[config.mk]
export PLATFORM = ihp-sg13g2
export DESIGN_NAME = peripheral_mpi_biu_ahb3
export DESIGN_NICKNAME = d
export VERILOG_FILES = /design/src/rtl/peripheral_mpi_biu_ahb3.sv
export SDC_FILE = /design/constraint.sdc
export NUM_CORES = 1
export LEC_CHECK = 0
export ABC_AREA = 1
export BUFFER_PORTS_ARGS = -buffer_cell sg13g2_buf_1
export CORE_MARGIN = 20
export CORE_UTILIZATION = 41
export DETAILED_ROUTE_END_ITERATION = 6
export HOLD_SLACK_MARGIN = 0.12
export MAX_ROUTING_LAYER = Metal4
export PLACE_DENSITY_LB_ADDON = 0.08
export SLEW_MARGIN = 20
export SYNTH_ARGS = -nofsm -noshare
export SYNTH_HDL_FRONTEND = slang
export SYNTH_SLANG_ARGS = --single-unit
export TNS_END_PERCENT = 30
[constraint.sdc]
create_clock -name clk -period 1.6 [get_ports clk]
set_clock_uncertainty 0.2 [all_clocks]
set_input_delay 0.24 -clock clk [delete_from_list [all_inputs] [get_ports clk]]
set_output_delay 0.24 -clock clk [all_outputs]
set_load 0.01 [all_outputs]
[src/rtl/peripheral_mpi_biu_ahb3.sv]
// peripheral_mpi_biu_ahb3
// AHB3-Lite slave front end for the MPI message buffers. Each accepted AHB
// transfer becomes one handshaked access on a one-hot generic bus toward
// N buffer channels. Illegal transfers (wrong size, channel out of range)
// and channel errors return the two-cycle AHB ERROR response.
// Optional feature macro: PERIPHERAL_MPI_BIU_TIMEOUT_EN (aborts an ACCESS
// that sees no ack/err within TIMEOUT cycles).
module peripheral_mpi_biu_ahb3 #(
  parameter int PLEN    = 32,
  parameter int XLEN    = 32,
  parameter int N       = 1,
  parameter int CH_LSB  = 12,
  parameter int TIMEOUT = 255
) (
  input  logic              clk,
  input  logic              rst,
  input  logic              biu_hsel_i,
  input  logic [PLEN-1:0]   biu_haddr_i,
  input  logic [XLEN-1:0]   biu_hwdata_i,
  input  logic              biu_hwrite_i,
  input  logic [2:0]        biu_hsize_i,
  input  logic [2:0]        biu_hburst_i,
  input  logic [3:0]        biu_hprot_i,
  input  logic [1:0]        biu_htrans_i,
  input  logic              biu_hmastlock_i,
  input  logic              biu_hready_i,
  output logic [XLEN-1:0]   biu_hrdata_o,
  output logic              biu_hreadyout_o,
  output logic              biu_hresp_o,
  output logic [CH_LSB-1:0] bus_addr,
  output logic              bus_we,
  output logic [N-1:0]      bus_en,
  output logic [XLEN-1:0]   bus_data_in,
  input  logic [N*XLEN-1:0] bus_data_out,
  input  logic [N-1:0]      bus_ack,
  input  logic [N-1:0]      bus_err
);

  // Channel index field width; a single channel still keeps a 1-bit register.
  localparam int CHW = (N > 1) ? $clog2(N) : 1;
  // Only full-width (XLEN) transfers are supported.
  localparam logic [2:0] HSIZE_W = 3'($clog2(XLEN / 8));

  typedef enum logic [2:0] {
    S_IDLE,
    S_ACCESS,
    S_DONE,
    S_ERR1,
    S_ERR2
  } state_e;

  state_e            state_q, state_d;
  logic [CHW-1:0]    ch_q, ch_d, ch_req;
  logic [CH_LSB-1:0] addr_q, addr_d;
  logic              we_q, we_d;
  logic [XLEN-1:0]   rdata_q, rdata_d;
  logic [N-1:0]      en_mask;
  logic [XLEN-1:0]   rsel;
  logic              ch_ok, accept, legal, sel_ack, sel_err, tmo;

  // Burst, protection, lock and the address bits above the channel field
  // carry no meaning for this slave.
  logic unused_ahb;
  assign unused_ahb = ^{biu_hburst_i, biu_hprot_i, biu_hmastlock_i,
                        biu_haddr_i, biu_htrans_i[0]};

  // Decode the channel index of the address phase.
  generate
    if (N > 1) begin : g_multi
      assign ch_req = biu_haddr_i[CH_LSB +: CHW];
      assign ch_ok  = (int'(ch_req) < N);
    end else begin : g_single
      assign ch_req = 1'b0;
      assign ch_ok  = 1'b1;
    end
  endgenerate

  assign accept = biu_hsel_i & biu_htrans_i[1] & biu_hready_i;
  assign legal  = (biu_hsize_i == HSIZE_W) & ch_ok;

  // One-hot select of the latched channel and its read-data slice.
  always_comb begin
    en_mask = '0;
    rsel    = '0;
    for (int c = 0; c < N; c++) begin
      if (ch_q == CHW'(c)) begin
        en_mask[c] = 1'b1;
        rsel       = bus_data_out[c*XLEN +: XLEN];
      end
    end
  end

  // Responses from channels other than the active one are ignored.
  assign sel_ack = |(bus_ack & en_mask);
  assign sel_err = |(bus_err & en_mask);

`ifdef PERIPHERAL_MPI_BIU_TIMEOUT_EN
  localparam int CW = (TIMEOUT < 256) ? 8 : 16;
  logic [CW-1:0] cnt_q, cnt_d;

  // Cycles spent in the current ACCESS; held at zero outside ACCESS so each
  // entry starts a fresh count.
  always_comb begin
    cnt_d = '0;
    if (state_q == S_ACCESS) cnt_d = cnt_q + 1'b1;
  end

  // Stall counter register.
  always_ff @(posedge clk or posedge rst) begin
    if (rst) cnt_q <= '0;
    else     cnt_q <= cnt_d;
  end

  // Fires in the TIMEOUT-th ACCESS cycle.
  assign tmo = (cnt_d == CW'(TIMEOUT));
`else
  assign tmo = 1'b0;
`endif

  // State and datapath registers.
  always_ff @(posedge clk or posedge rst) begin
    if (rst) begin
      state_q <= S_IDLE;
      ch_q    <= '0;
      addr_q  <= '0;
      we_q    <= 1'b0;
      rdata_q <= '0;
    end else begin
      state_q <= state_d;
      ch_q    <= ch_d;
      addr_q  <= addr_d;
      we_q    <= we_d;
      rdata_q <= rdata_d;
    end
  end

  // Next state, latched request fields and AHB/bus outputs.
  always_comb begin
    state_d         = state_q;
    ch_d            = ch_q;
    addr_d          = addr_q;
    we_d            = we_q;
    rdata_d         = rdata_q;
    biu_hreadyout_o = 1'b1;
    biu_hresp_o     = 1'b0;
    bus_en          = '0;
    case (state_q)
      S_ACCESS: begin
        biu_hreadyout_o = 1'b0;
        bus_en          = en_mask;
        // An error beats a same-cycle ack; an ack beats the timeout.
        if (sel_err) begin
          state_d = S_ERR1;
        end else if (sel_ack) begin
          state_d = S_DONE;
          if (!we_q) rdata_d = rsel;
        end else if (tmo) begin
          state_d = S_ERR1;
        end
      end
      S_ERR1: begin
        biu_hreadyout_o = 1'b0;
        biu_hresp_o     = 1'b1;
        state_d         = S_ERR2;
      end
      default: begin
        // IDLE, DONE and ERR2 all complete with HREADY high, so each can
        // take the next address phase directly.
        biu_hresp_o = (state_q == S_ERR2);
        state_d     = S_IDLE;
        if (accept) begin
          if (legal) begin
            state_d = S_ACCESS;
            ch_d    = ch_req;
            addr_d  = biu_haddr_i[CH_LSB-1:0];
            we_d    = biu_hwrite_i;
          end else begin
            state_d = S_ERR1;
          end
        end
      end
    endcase
  end

  assign biu_hrdata_o = rdata_q;
  assign bus_addr     = addr_q;
  assign bus_we       = we_q;
  assign bus_data_in  = biu_hwdata_i;

endmodule

Yosys cells after proc, flatten, opt, wreduce, memory -nomap -nowiden:

Cells that the tools add are included.

* register bits after elaboration: 48
* bits of input ports: 116
* output and inout bits: 80
* word-level logic and storage cells: 25

* equality and inequality tests: 5
* mux-type cells: 8
* bitwise logic cells: 5
* reductions and logical operators: 3

Operator list (number)
* $eq 3x2->1 const B: 2
* $mux 3: 2
* $pmux 3 s2: 1
* $mux 2: 2
* $reduce_and 4->1: 1
* $eq 3x1->1 const B: 1
* $eq 3x3->1 const B: 1
* $ne 3x3->1 const B: 1
* $not 1->1: 3
* $reduce_and 3->1: 1
* $and 1x1->1: 2
* $mux 1: 2
* $pmux 1 s2: 1
* $reduce_or 2->1: 1

Depth between registers and ports, before layout:

Gate-level depths: netlist (run 1).

* word-level depth: 4
* mapped depth: 8
* depth with buffers taken out: 6

Least setup slack after synthesis (run 1):

OpenSTA, ideal clock, no wires.

* path type: flip-flop to flip-flop
* start point: register state_q[2]
* end point: register rdata_q[0], in the netlist biu_hrdata_o[0]
* setup time: 0.126 ns
* data arrival time: 0.719 ns
* required time: 1.274 ns
* setup slack: 0.555 ns
* stages on the path, launching flop included: 8
* buffers on the path: 2
* clock period less this slack: 1.045 ns
* path through: dfrbpq_1 -> inv_4 -> nand2_2 -> nor2_2 -> nand2_2 -> buf_4 -> buf_8 -> o21ai_1

* cells in the longest elaborated chain, start to end: 2

Ends and longest elaborated chain
* start, declared: line 52 `state_e state_q, state_d;`
* start signal, assigned: line 129 `state_q <= state_d;`
* $eq 3x1->1: line 147 `case (state_q)`
* $reduce_and 4->1 (no line)
* end signal, assigned: line 133 `rdata_q <= rdata_d;`
* end, declared: line 56 `logic [XLEN-1:0] rdata_q, rdata_d;`

Every way passes these cells.
A chain may end at the register's enable or synchronous reset.

Worst setup path in the final report (run 1):

* start point: register state_q[1]
* end point: output port biu_hresp_o

* cells in the longest elaborated chain, start to end: 2
* elaborated cells between the ends (all ways): 4
* those cells by class: eq/ne: 3; mux: 1

Ends and longest elaborated chain
* $eq 3x3->1 (tied with other cells): line 169 `biu_hresp_o = (state_q == S_ERR2);`
* $pmux 1 s2 *: line 147
* end, declared: line 29 `output logic biu_hresp_o,`

Every way passes the cells marked *; elsewhere a longest branch is shown, timed or not.

==> results by group, run 1 <==
Die
  – Die Ht: 138.4 um
  – Initial core utilization: 0.4294
  – # rows: 25
  – Boundary Pins: about 200
  – Tap Cells: 0
  – Die span in x: 138.4 um
  – Core area: 0.009253 mm2
  – Die area: about 0.019 mm2

Clocking
  – TritonCTS Sinks: 48
  – Number of buffers created by CTS: 9
  – Maximum root-to-sink buffer count: 2
  – Clock root cell: buf_4
  – Clock-pin slew on the worst setup and hold paths: 0.05 ns
  – Clock latency on the worst-skew pair: 0.23 ns
  – H-tree Lvls: 3
  – CTS tree: done

Timing
  – Slew headroom: 0.9115
  – TNS Setup: 0 ns
  – Worst-Margin Slew: 0.2220 ns
  – PnR worst setup slack: 0.09388 ns
  – Setup violators final: 0
  – Max-fanout violation count: 0
  – Minimum clock period: 1.506 ns
  – Final Max Tran Viols: 0
  – Final hold vios: 0
  – RSZ-0062 raised after global routing: no
  – Final period util: 0.9413
  – Fmax: roughly 0.66 GHz

Worst setup path
  – R2r endpoint: biu_hrdata_o[14]
  – Reg2reg path depth: 8
  – RR Startpoint: state_q[2]
  – Critical Path AT: 1.07 ns
  – WS Path Type: flip-flop to primary output
  – Crit path cell chain: dlygate4sd3_1 -> nor2b_1 -> or2_1 -> buf_1
  – Crit Path Max Fanout: 3
  – Worst setup EP type: primary output
  – Setup crit start kind: flip-flop
  – Worst path max stage delay: about 0.36 ns
  – Reg2reg setup slack: 0.11 ns
  – Slowest cell on crit path: dlygate4sd3_1
  – Worst path required time: around 1.2 ns

Yosys
  – Net count after synthesis: about 360
  – Area leader, netlist: dfrbpq_1
  – Top-count cell post-synth: nand2_1
  – Syn Inst Count: 246
  – Yosys warnings: 1
  – Synthesized area: 0.003974 mm2
  – Post-synth top area share: 0.5918
  – Avg Inst Size Synth: about 16 um2
  – Top cells by area, synth: dfrbpq_1, nand2_1, o21ai_1, buf_1, inv_1
  – Post-synthesis cell type count: 20
  – Synth cell count leaders: nand2_1, dfrbpq_1, inv_1
  – FF+latch count, synth: 48
  – Seq/Total Area, Yosys: 0.5918
  – Top_reg_cell synth: dfrbpq_1

Detailed routing
  – DRC violations left: 0
  – DRT antenna net count: 0
  – WL/cell: 22.54 um
  – Detailed-route wire length: 9873 um
  – Vias: 2,163
  – DR pass1 iterations: 4
  – DR vias/cell: between 4 and 5
  – Initial drt markers: 93

Cells and area
  – Cell Count, Final, Fillers Out: around 440
  – Fillers: 452
  – Layout area overhead: 56.39%
  – Layout Nets: around 560
  – Fraction of layout cells with a size suffix above 1: 0.05708
  – Post-layout util: 0.6716
  – N_diodes: 0

Placed design
  – Routability cong.: 0.6576
  – Dpl hpwl: 6475 um
  – Port Buffers: 102
  – Dpl ws: 0.2817 ns
  – Placed Cells incl. Taps: 330

Power
  – Leakage power: 242.7 nW
  – VDD IR max: approximately 5 mV
  – PwrDens: 652.3 mW/mm2
  – Design Power: between 4 and 5 mW

GRT
  – Largest net degree at the start of global routing: 9
  – Metal2 Resource Use GR: 0.1990
  – Vias in the first global route: roughly 2,400
  – Metal3 Usage GRT: 0.1063
  – Initial antenna violation count: 0
  – First-pass GRT wire length: 15,710 um
  – Most Crowded Layer GR: Metal2
  – GRT Util Overall: 0.1026
  – Remaining global-route overflow: 0
  – Grt Metal4 use: 0.001208

Status
  – Outcome: complete, no violations

Min path
  – Hold Path Depth: 2
  – Min-delay src: bus_we
  – Hold endpoint: bus_we
  – Worst hold path class: flip-flop to flip-flop

Flow run
  – Number of max-cap violations: 0
==> how the worst max path moves through the flow <==
stage / startpoint / end / slack (ns) / cells after the start
final: state_q[1] / biu_hresp_o / 0.09 / 4
after global routing: state_q[2] / biu_hrdata_o[1] / 0.006 / 8
after CTS: state_q[2] / biu_hrdata_o[5] / 0.01 / 8
after detailed placement: bus_ack / biu_hrdata_o[21] / 0.28 / 7
after global placement: bus_ack / biu_hrdata_o[21] / 0.29 / 7
after floorplan: rst / biu_hrdata_o[0] / 0.11 / 1
==> kinds of logic after synthesis <==
kind of cell | share of synthesized area
AND/OR/NAND/NOR | 0.1717
AO/OA/AOI/OAI | 0.07854
buffers and inverters | 0.1580
flip-flops | 0.5918
==> layer usage <==
layer   vias up  wire (um)
Metal5        -          0
Metal4        0        131
Metal3       32       3997
Metal2      981       5744
Metal1     1150          -
==> power breakdown <==
part	internal (mW)	switching, mW
Clock	0.207	0.263
Combinational	0.786	0.466
Sequential	2.21	0.122
Total	3.20	0.850
==> critical path: cells and delay by family (launching register included) <==
family | cells | cell delay (ns)
buffers and inverters | 2 | 0.45
AND/OR/NAND/NOR | 2 | 0.18
flip-flops | 1 | 0.20
==> cell usage in the layout, fill, tap and decap left out, types with 2 or more instances in the layout <==
master | Yosys | final
o21ai_1 | 33 | 33
dfrbpq_1 | 48 | 47
dlygate4sd3_1 | 0 | 96
nand3_1 | 14 | 14
inv_1 | 36 | 36
nand2_1 | 58 | 58
buf_4 | 2 | 11
buf_2 | 2 | 6
buf_1 | 32 | 121
nor3_1 | 2 | 2
nand2b_1 | 2 | 2
nand2_2 | 3 | 3
==> cell type report <==
cell class	instances	area (um2)	share of cell area
multi-input cells	119	994.3	0.1600
clock buffers	9	130.6	0.02102
flip-flops and latches	48	2353	0.3787
repair buffers	225	2529	0.4070
inverters	37	206.8	0.03328
==> state kept, by name (all words and copies together), names as in the netlist <==
name          cells
biu_hrdata_o     32
bus_addr         12
bus_we            1
state_q           3
==> repair_timing <==
action | CTS | global route
hold endpoints to repair | 48 | 0
hold buffers | 96 | 0
gates resized for setup | 0 | 7
setup buffers | 0 | 3
setup endpoints to repair | 0 | 22
==> through the flow <==
| stage | instance area, um2 | hold slack [ns] |
|---|---|---|
| 4_1_cts | 6176 | 0.1249 |
| 5_1_grt | 6214 | 0.1498 |
| 6_report | 6214 | 0.1163 |
| 3_5_place_dp | 4478 | 0.07890 |
| 2_1_floorplan | 3974 | 0.08652 |
| 3_3_place_gp | 4478 | 0.07376 |
(Power assumes the default switching activity.)
==> run 2, diff against run 1 <==
--- a/config.mk
+++ b/config.mk
@@ -7,8 +7,9 @@
 export LEC_CHECK = 0
 export ABC_AREA = 1
 export BUFFER_PORTS_ARGS = -buffer_cell sg13g2_buf_1
+export CORE_ASPECT_RATIO = 0.6
 export CORE_MARGIN = 20
-export CORE_UTILIZATION = 41
+export CORE_UTILIZATION = 44
 export DETAILED_ROUTE_END_ITERATION = 6
 export HOLD_SLACK_MARGIN = 0.12
 export MAX_ROUTING_LAYER = Metal4
==> constraint.sdc (replaced) <==
create_clock -name clk -period 1.75 [get_ports clk]
set_clock_uncertainty 0.2 [all_clocks]
set_input_delay 0.2625 -clock clk [delete_from_list [all_inputs] [get_ports clk]]
set_output_delay 0.2625 -clock clk [all_outputs]
set_load 0.01 [all_outputs]
==> results by group, run 2 (same netlist as run 1, synthesis figures left out) <==
GRT
  – Vias in the first global route: 2,246
  – GRT Util Overall: 0.1002
  – Largest net degree at the start of global routing: 9
  – First-pass GRT wire length: 14,780 um
  – Remaining global-route overflow: 0
  – Initial antenna violation count: 0

Clocking
  – Clock-pin slew on the worst setup and hold paths: 0.04 ns
  – TritonCTS Sinks: 48
  – Maximum root-to-sink buffer count: 2
  – H-tree Lvls: 3
  – Clock root cell: buf_4
  – Number of buffers created by CTS: 9
  – Clock latency on the worst-skew pair: 0.23 ns
  – CTS tree: done

Worst setup path
  – Setup crit start kind: flip-flop
  – Worst path required time: 1.66 ns
  – Worst setup EP type: flip-flop
  – Critical Path AT: about 1.6 ns
  – WS Path Type: flip-flop to flip-flop
  – Crit Path Max Fanout: 8

Die
  – Core area: 0.008328 mm2
  – Tap Cells: 0
  – # rows: 18
  – Die area: 0.01848 mm2
  – Initial core utilization: 0.4771
  – Die Ht: about 110 um
  – Boundary Pins: 196
  – Die span in x: 162.7 um

Timing
  – Worst-Margin Slew: around 0.22 ns
  – Max-fanout violation count: 0
  – Slew headroom: 0.9120
  – PnR worst setup slack: 0.1077 ns
  – Final hold vios: 0
  – Fmax: 0.6089 GHz
  – Setup violators final: 0
  – Minimum clock period: around 1.6 ns
  – Final Max Tran Viols: 0
  – Final period util: 0.9385

Cells and area
  – Fillers: 384
  – Layout Nets: 551
  – Final instance area: ~0.0061 mm2
  – N_diodes: 0
  – Post-layout util: 0.7357
  – Commonest cells after routing, fill and taps aside: buf_1, dlygate4sd3_1, nand2_1
  – Fraction of layout cells with a size suffix above 1: 0.05081
  – Commonest non-fill, non-tap cell in the layout: buf_1
  – Layout area overhead: 54.20%
  – Area of the multi-input gates: just under 0.001 mm2
  – Register Area: 0.002351 mm2
  – Max FFs per register: 32

Detailed routing
  – Detailed-route wire length: approximately 9600 um
  – Initial drt markers: 43
  – Vias: around 2,100
  – DRT antenna net count: 0
  – DR vias/cell: between 4 and 5
  – DRC violations left: 0
  – DR pass1 iterations: 4
  – WL/cell: 22.07 um

Min path
  – Worst hold path class: flip-flop to flip-flop

Placed design
  – Routability cong.: 0.6621
  – Port Buffers: a little over 100
  – Dpl hpwl: about 6600 um
  – Dpl ws: 0.3625 ns
  – Post-DP Area: 0.004465 mm2

Flow run
  – Number of max-cap violations: 0

Power
  – PwrDens: approximately 600 mW/mm2
  – VDD IR max: 9.689 mV
  – Leakage power: 188.8 nW

Status
  – Outcome: complete, no violations
## run 2: critical path: stages, from the launching register on
cell	delay, ns
dfrbpq_1	0.19
inv_4	0.03
nand2_2	0.06
nor2_2	0.11
nand2_2	0.09
buf_4	0.10
buf_4	0.09
buf_1	0.14
o21ai_1	0.11
dlygate4sd3_1	0.40
## run 2: power by group
part | total [mW] | switching [mW] | internal (mW)
clock network | 0.407 | 0.218 | 0.189
logic | 1.11 | 0.421 | 0.690
registers | 2.15 | 0.129 | 2.02
## run 2: repair_timing
item / 4_1_cts / 5_1_grt
endpoints found under the hold margin: 47 / 0
setup buffers: 0 / 5
endpoints found under the setup margin: 0 / 12
gates resized for setup: 0 / 1
hold buffers: 91 / 0
## run 2: per-stage QoR
| step | cells | total power [mW] | setup TNS, ns | hold slack, ns |
|---|---|---|---|---|
| 5_1_grt | 433 | 3.860 | -0.001220 | 0.1295 |
| 2_1_floorplan | 246 | 2.483 | 0 | 0.08652 |
| 3_3_place_gp | 328 | 2.772 | 0 | 0.07487 |
| 4_1_cts | 428 | 3.675 | 0 | 0.1223 |
| 6_report | 433 | 3.669 | 0 | 0.1221 |
| 3_5_place_dp | 328 | 2.793 | 0 | 0.07756 |
## run 2: final cells by class
type	count	share of cell area
clock buffers	9	0.02132
inverters	37	0.03376
multi-input cells	119	0.1623
flip-flops and latches	48	0.3838
repair buffers	220	0.3989
## run 2: routing by layer
layer / share of wire / routed length [um] / GRT usage
Metal4: 0.0077 / 74 / 0.001025
Metal5: 0 / 0 / -
Metal2: 0.53 / 5104 / 0.1786
Metal3: 0.46 / 4379 / 0.1156
## run 2: final timing paths
| path | startpoint | end | slack [ns] | cells past startpoint |
|---|---|---|---|---|
| worst max-delay path | state_q[2] | biu_hrdata_o[30] | 0.11 | 9 |
| min in group asynchronous | rst | bus_addr[1] | 0.13 | 2 |
| worst max register to register | state_q[2] | biu_hrdata_o[30] | 0.11 | 9 |
| worst min register to register | state_q[1] | state_q[2] | 0.12 | 1 |
| worst min-delay path | state_q[1] | state_q[2] | 0.12 | 1 |
| max in group asynchronous | rst | state_q[0] | 0.83 | 4 |
==> run 3, diff against run 2 <==
--- a/config.mk
+++ b/config.mk
@@ -5,12 +5,11 @@
 export SDC_FILE = /design/constraint.sdc
 export NUM_CORES = 1
 export LEC_CHECK = 0
-export ABC_AREA = 1
-export BUFFER_PORTS_ARGS = -buffer_cell sg13g2_buf_1
 export CORE_ASPECT_RATIO = 0.6
 export CORE_MARGIN = 20
-export CORE_UTILIZATION = 44
+export CORE_UTILIZATION = 50
 export DETAILED_ROUTE_END_ITERATION = 6
+export DONT_BUFFER_PORTS = 1
 export HOLD_SLACK_MARGIN = 0.12
 export MAX_ROUTING_LAYER = Metal4
 export PLACE_DENSITY_LB_ADDON = 0.08
==> results by group, run 3 <==
Worst setup path
  – Slowest cell on crit path: dlygate4sd3_1
  – Reg2reg setup slack: 0.09 ns
  – Crit Path Max Fanout: 2
  – Worst path most repeated cell: dlygate4sd3_1
  – Worst setup EP type: flip-flop
  – Critical Path AT: 1.59 ns
  – Worst path max stage delay: approximately 0.45 ns
  – Setup crit start kind: input port
  – Worst path depth: 5
  – Reg2reg path depth: 5
  – Crit path cell chain: dlygate4sd3_1 -> nand4_1 -> dlygate4sd3_1 -> nand2_1 -> dlygate4sd3_1
  – Crit path buffers/inverters: 3
  – WS Path Type: input port to flip-flop
  – Worst path top cell family by delay: buffers and inverters
  – Worst path required time: 1.67 ns

Detailed routing
  – Detailed-route wire length: between 8000 and 9000 um
  – DR pass1 iterations: 4
  – Metal4 WL post-DR: between 200 and 300 um
  – Vias: 1,220
  – DRT Metal2 WL: 4501 um
  – DR vias/cell: 6.489
  – Metal3 WL: roughly 3300 um
  – WL/cell: 42.87 um
  – DRC violations left: 0
  – Initial drt markers: 49
  – DRT antenna net count: 0

Clocking
  – Clock latency on the worst-skew pair: between 0.2 and 0.25 ns
  – CTS resizes: 0
  – Number of buffers created by CTS: 9
  – Maximum root-to-sink buffer count: 2
  – H-tree Lvls: 3
  – Clock root cell: buf_4
  – CTS tree: done
  – TritonCTS Sinks: 48
  – Clock-pin slew on the worst setup and hold paths: 0.04 ns

Placed design
  – Post-DP Area: 0.003458 mm2
  – Dpl hpwl: 5850 um
  – Routability cong.: 0.7092
  – Placed Cells incl. Taps: 126
  – Port Buffers: 0

Yosys
  – Synthesized area: 0.003654 mm2
  – Post-synthesis cell type count: 16
  – Top-count cell post-synth: dfrbpq_1
  – Top_reg_cell synth: dfrbpq_1
  – Seq/Total Area, Yosys: 0.6435
  – Top cells by area, synth: dfrbpq_1, mux2_1, buf_1, buf_8, mux2_2
  – Post-synth top area share: 0.6435
  – Net count after synthesis: roughly 260
  – FF+latch count, synth: 48
  – Synth cell count leaders: dfrbpq_1, mux2_1, buf_1
  – Area leader, netlist: dfrbpq_1
  – Syn Inst Count: 147
  – Avg Inst Size Synth: 24.86 um2
  – Yosys warnings: 1

Flow run
  – Number of max-cap violations: 0

Timing
  – TNS Setup: 0 ns
  – RSZ-0062 raised after global routing: no
  – Worst-Margin Slew: 0.2335 ns
  – Final period util: 0.9543
  – Max-fanout violation count: 0
  – Final hold vios: 0
  – Fmax: 0.5988 GHz
  – Minimum clock period: 1.670 ns
  – Setup violators final: 0
  – Slew headroom: 0.9069
  – Final Max Tran Viols: 0

GRT
  – GRT Util Overall: 0.09876
  – First-pass GRT wire length: 11,770 um
  – Initial antenna violation count: 0
  – Vias in the first global route: 1,413
  – Remaining global-route overflow: 0
  – Largest net degree at the start of global routing: 9

Die
  – Core area: 0.006648 mm2
  – # rows: 16
  – Die span in x: roughly 150 um
  – Die Ht: between 100 and 150 um
  – Boundary Pins: 196
  – Initial core utilization: 0.5497
  – Tap Cells: 0
  – Die area: 0.01597 mm2

Cells and area
  – Commonest non-fill, non-tap cell in the layout: dlygate4sd3_1
  – Layout Nets: just over 300
  – Final instance area: 0.004454 mm2
  – Cell Count, Final, Fillers Out: 188
  – Max FFs per register: 32
  – Commonest cells after routing, fill and taps aside: dlygate4sd3_1, dfrbpq_1, mux2_1
  – Fillers: between 200 and 300
  – N_diodes: 0
  – Layout area overhead: 21.90%
  – Fraction of layout cells with a size suffix above 1: 0.09574

Power
  – PwrDens: 711.7 mW/mm2
  – Leakage power: between 150 and 200 nW
  – Design Power: roughly 3.2 mW
  – VDD IR max: 4.468 mV

Status
  – Outcome: complete, no violations

Min path
  – Worst hold path class: flip-flop to flip-flop
  – Hold Path Depth: 2
## run 3: area by class of cell
class | instances | area, um2 | share of cell area
Inverter | 4 | 21.77 | 0.004888
Clock buffer | 9 | 130.6 | 0.02933
Sequential cell | 48 | 2351 | 0.5279
Multi-Input combinational cell | 59 | 963.4 | 0.2163
Timing Repair Buffer | 68 | 987.0 | 0.2216
## run 3: cells by family after synthesis
kind of cell           after synthesis  share of synthesized area
flip-flops                          48                     0.6435
multiplexers                        45                     0.2244
buffers and inverters               40                    0.09285
AND/OR/NAND/NOR                     11                    0.03178
AO/OA/AOI/OAI                        3                   0.007448
## run 3: power by group
part | switching [mW] | internal (mW)
logic | 0.109 | 0.283
clock network | 0.217 | 0.189
registers | 0.302 | 2.07
## run 3: worst paths after layout
path | to | startpoint
setup reg to reg | state_q[0] | state_q[2]
setup / recovery | state_q[0] | biu_hsel_i
max in group asynchronous | bus_addr[7] | rst
min in group asynchronous | biu_hrdata_o[31] | rst
hold reg to reg | state_q[2] | state_q[1]
hold / removal | state_q[2] | state_q[1]
## run 3: metrics by stage
stage	util	setup WS [ns]	hold WS [ns]
5_1_grt	0.6700	0.04820	0.1514
3_5_place_dp	0.5202	0.3375	0.1197
2_1_floorplan	-	0.2407	0.09075
4_1_cts	0.6700	0.1341	0.1206
3_3_place_gp	0.5202	0.3487	0.1149
6_report	0.6700	0.08001	0.1368
## run 3: worst register-to-register path: cells and delay by family (launching register included)
| family | cells | stage delay (ns) |
|---|---|---|
| AND/OR/NAND/NOR | 3 | 0.34 |
| flip-flops | 1 | 0.19 |
| buffers and inverters | 2 | 0.81 |
## run 3: metal layers
layer,GRT usage,up-vias,part of all wire
Metal5,-,-,0
Metal2,0.1790,575,0.56
Metal3,0.1042,52,0.40
Metal4,0.01126,0,0.037
Metal1,-,593,-
## run 3: timing repair
| item | 4_1_cts | 5_1_grt |
|---|---|---|
| endpoints found under the hold margin | 50 | 0 |
| setup buffers | 0 | 0 |
| hold buffers | 53 | 0 |
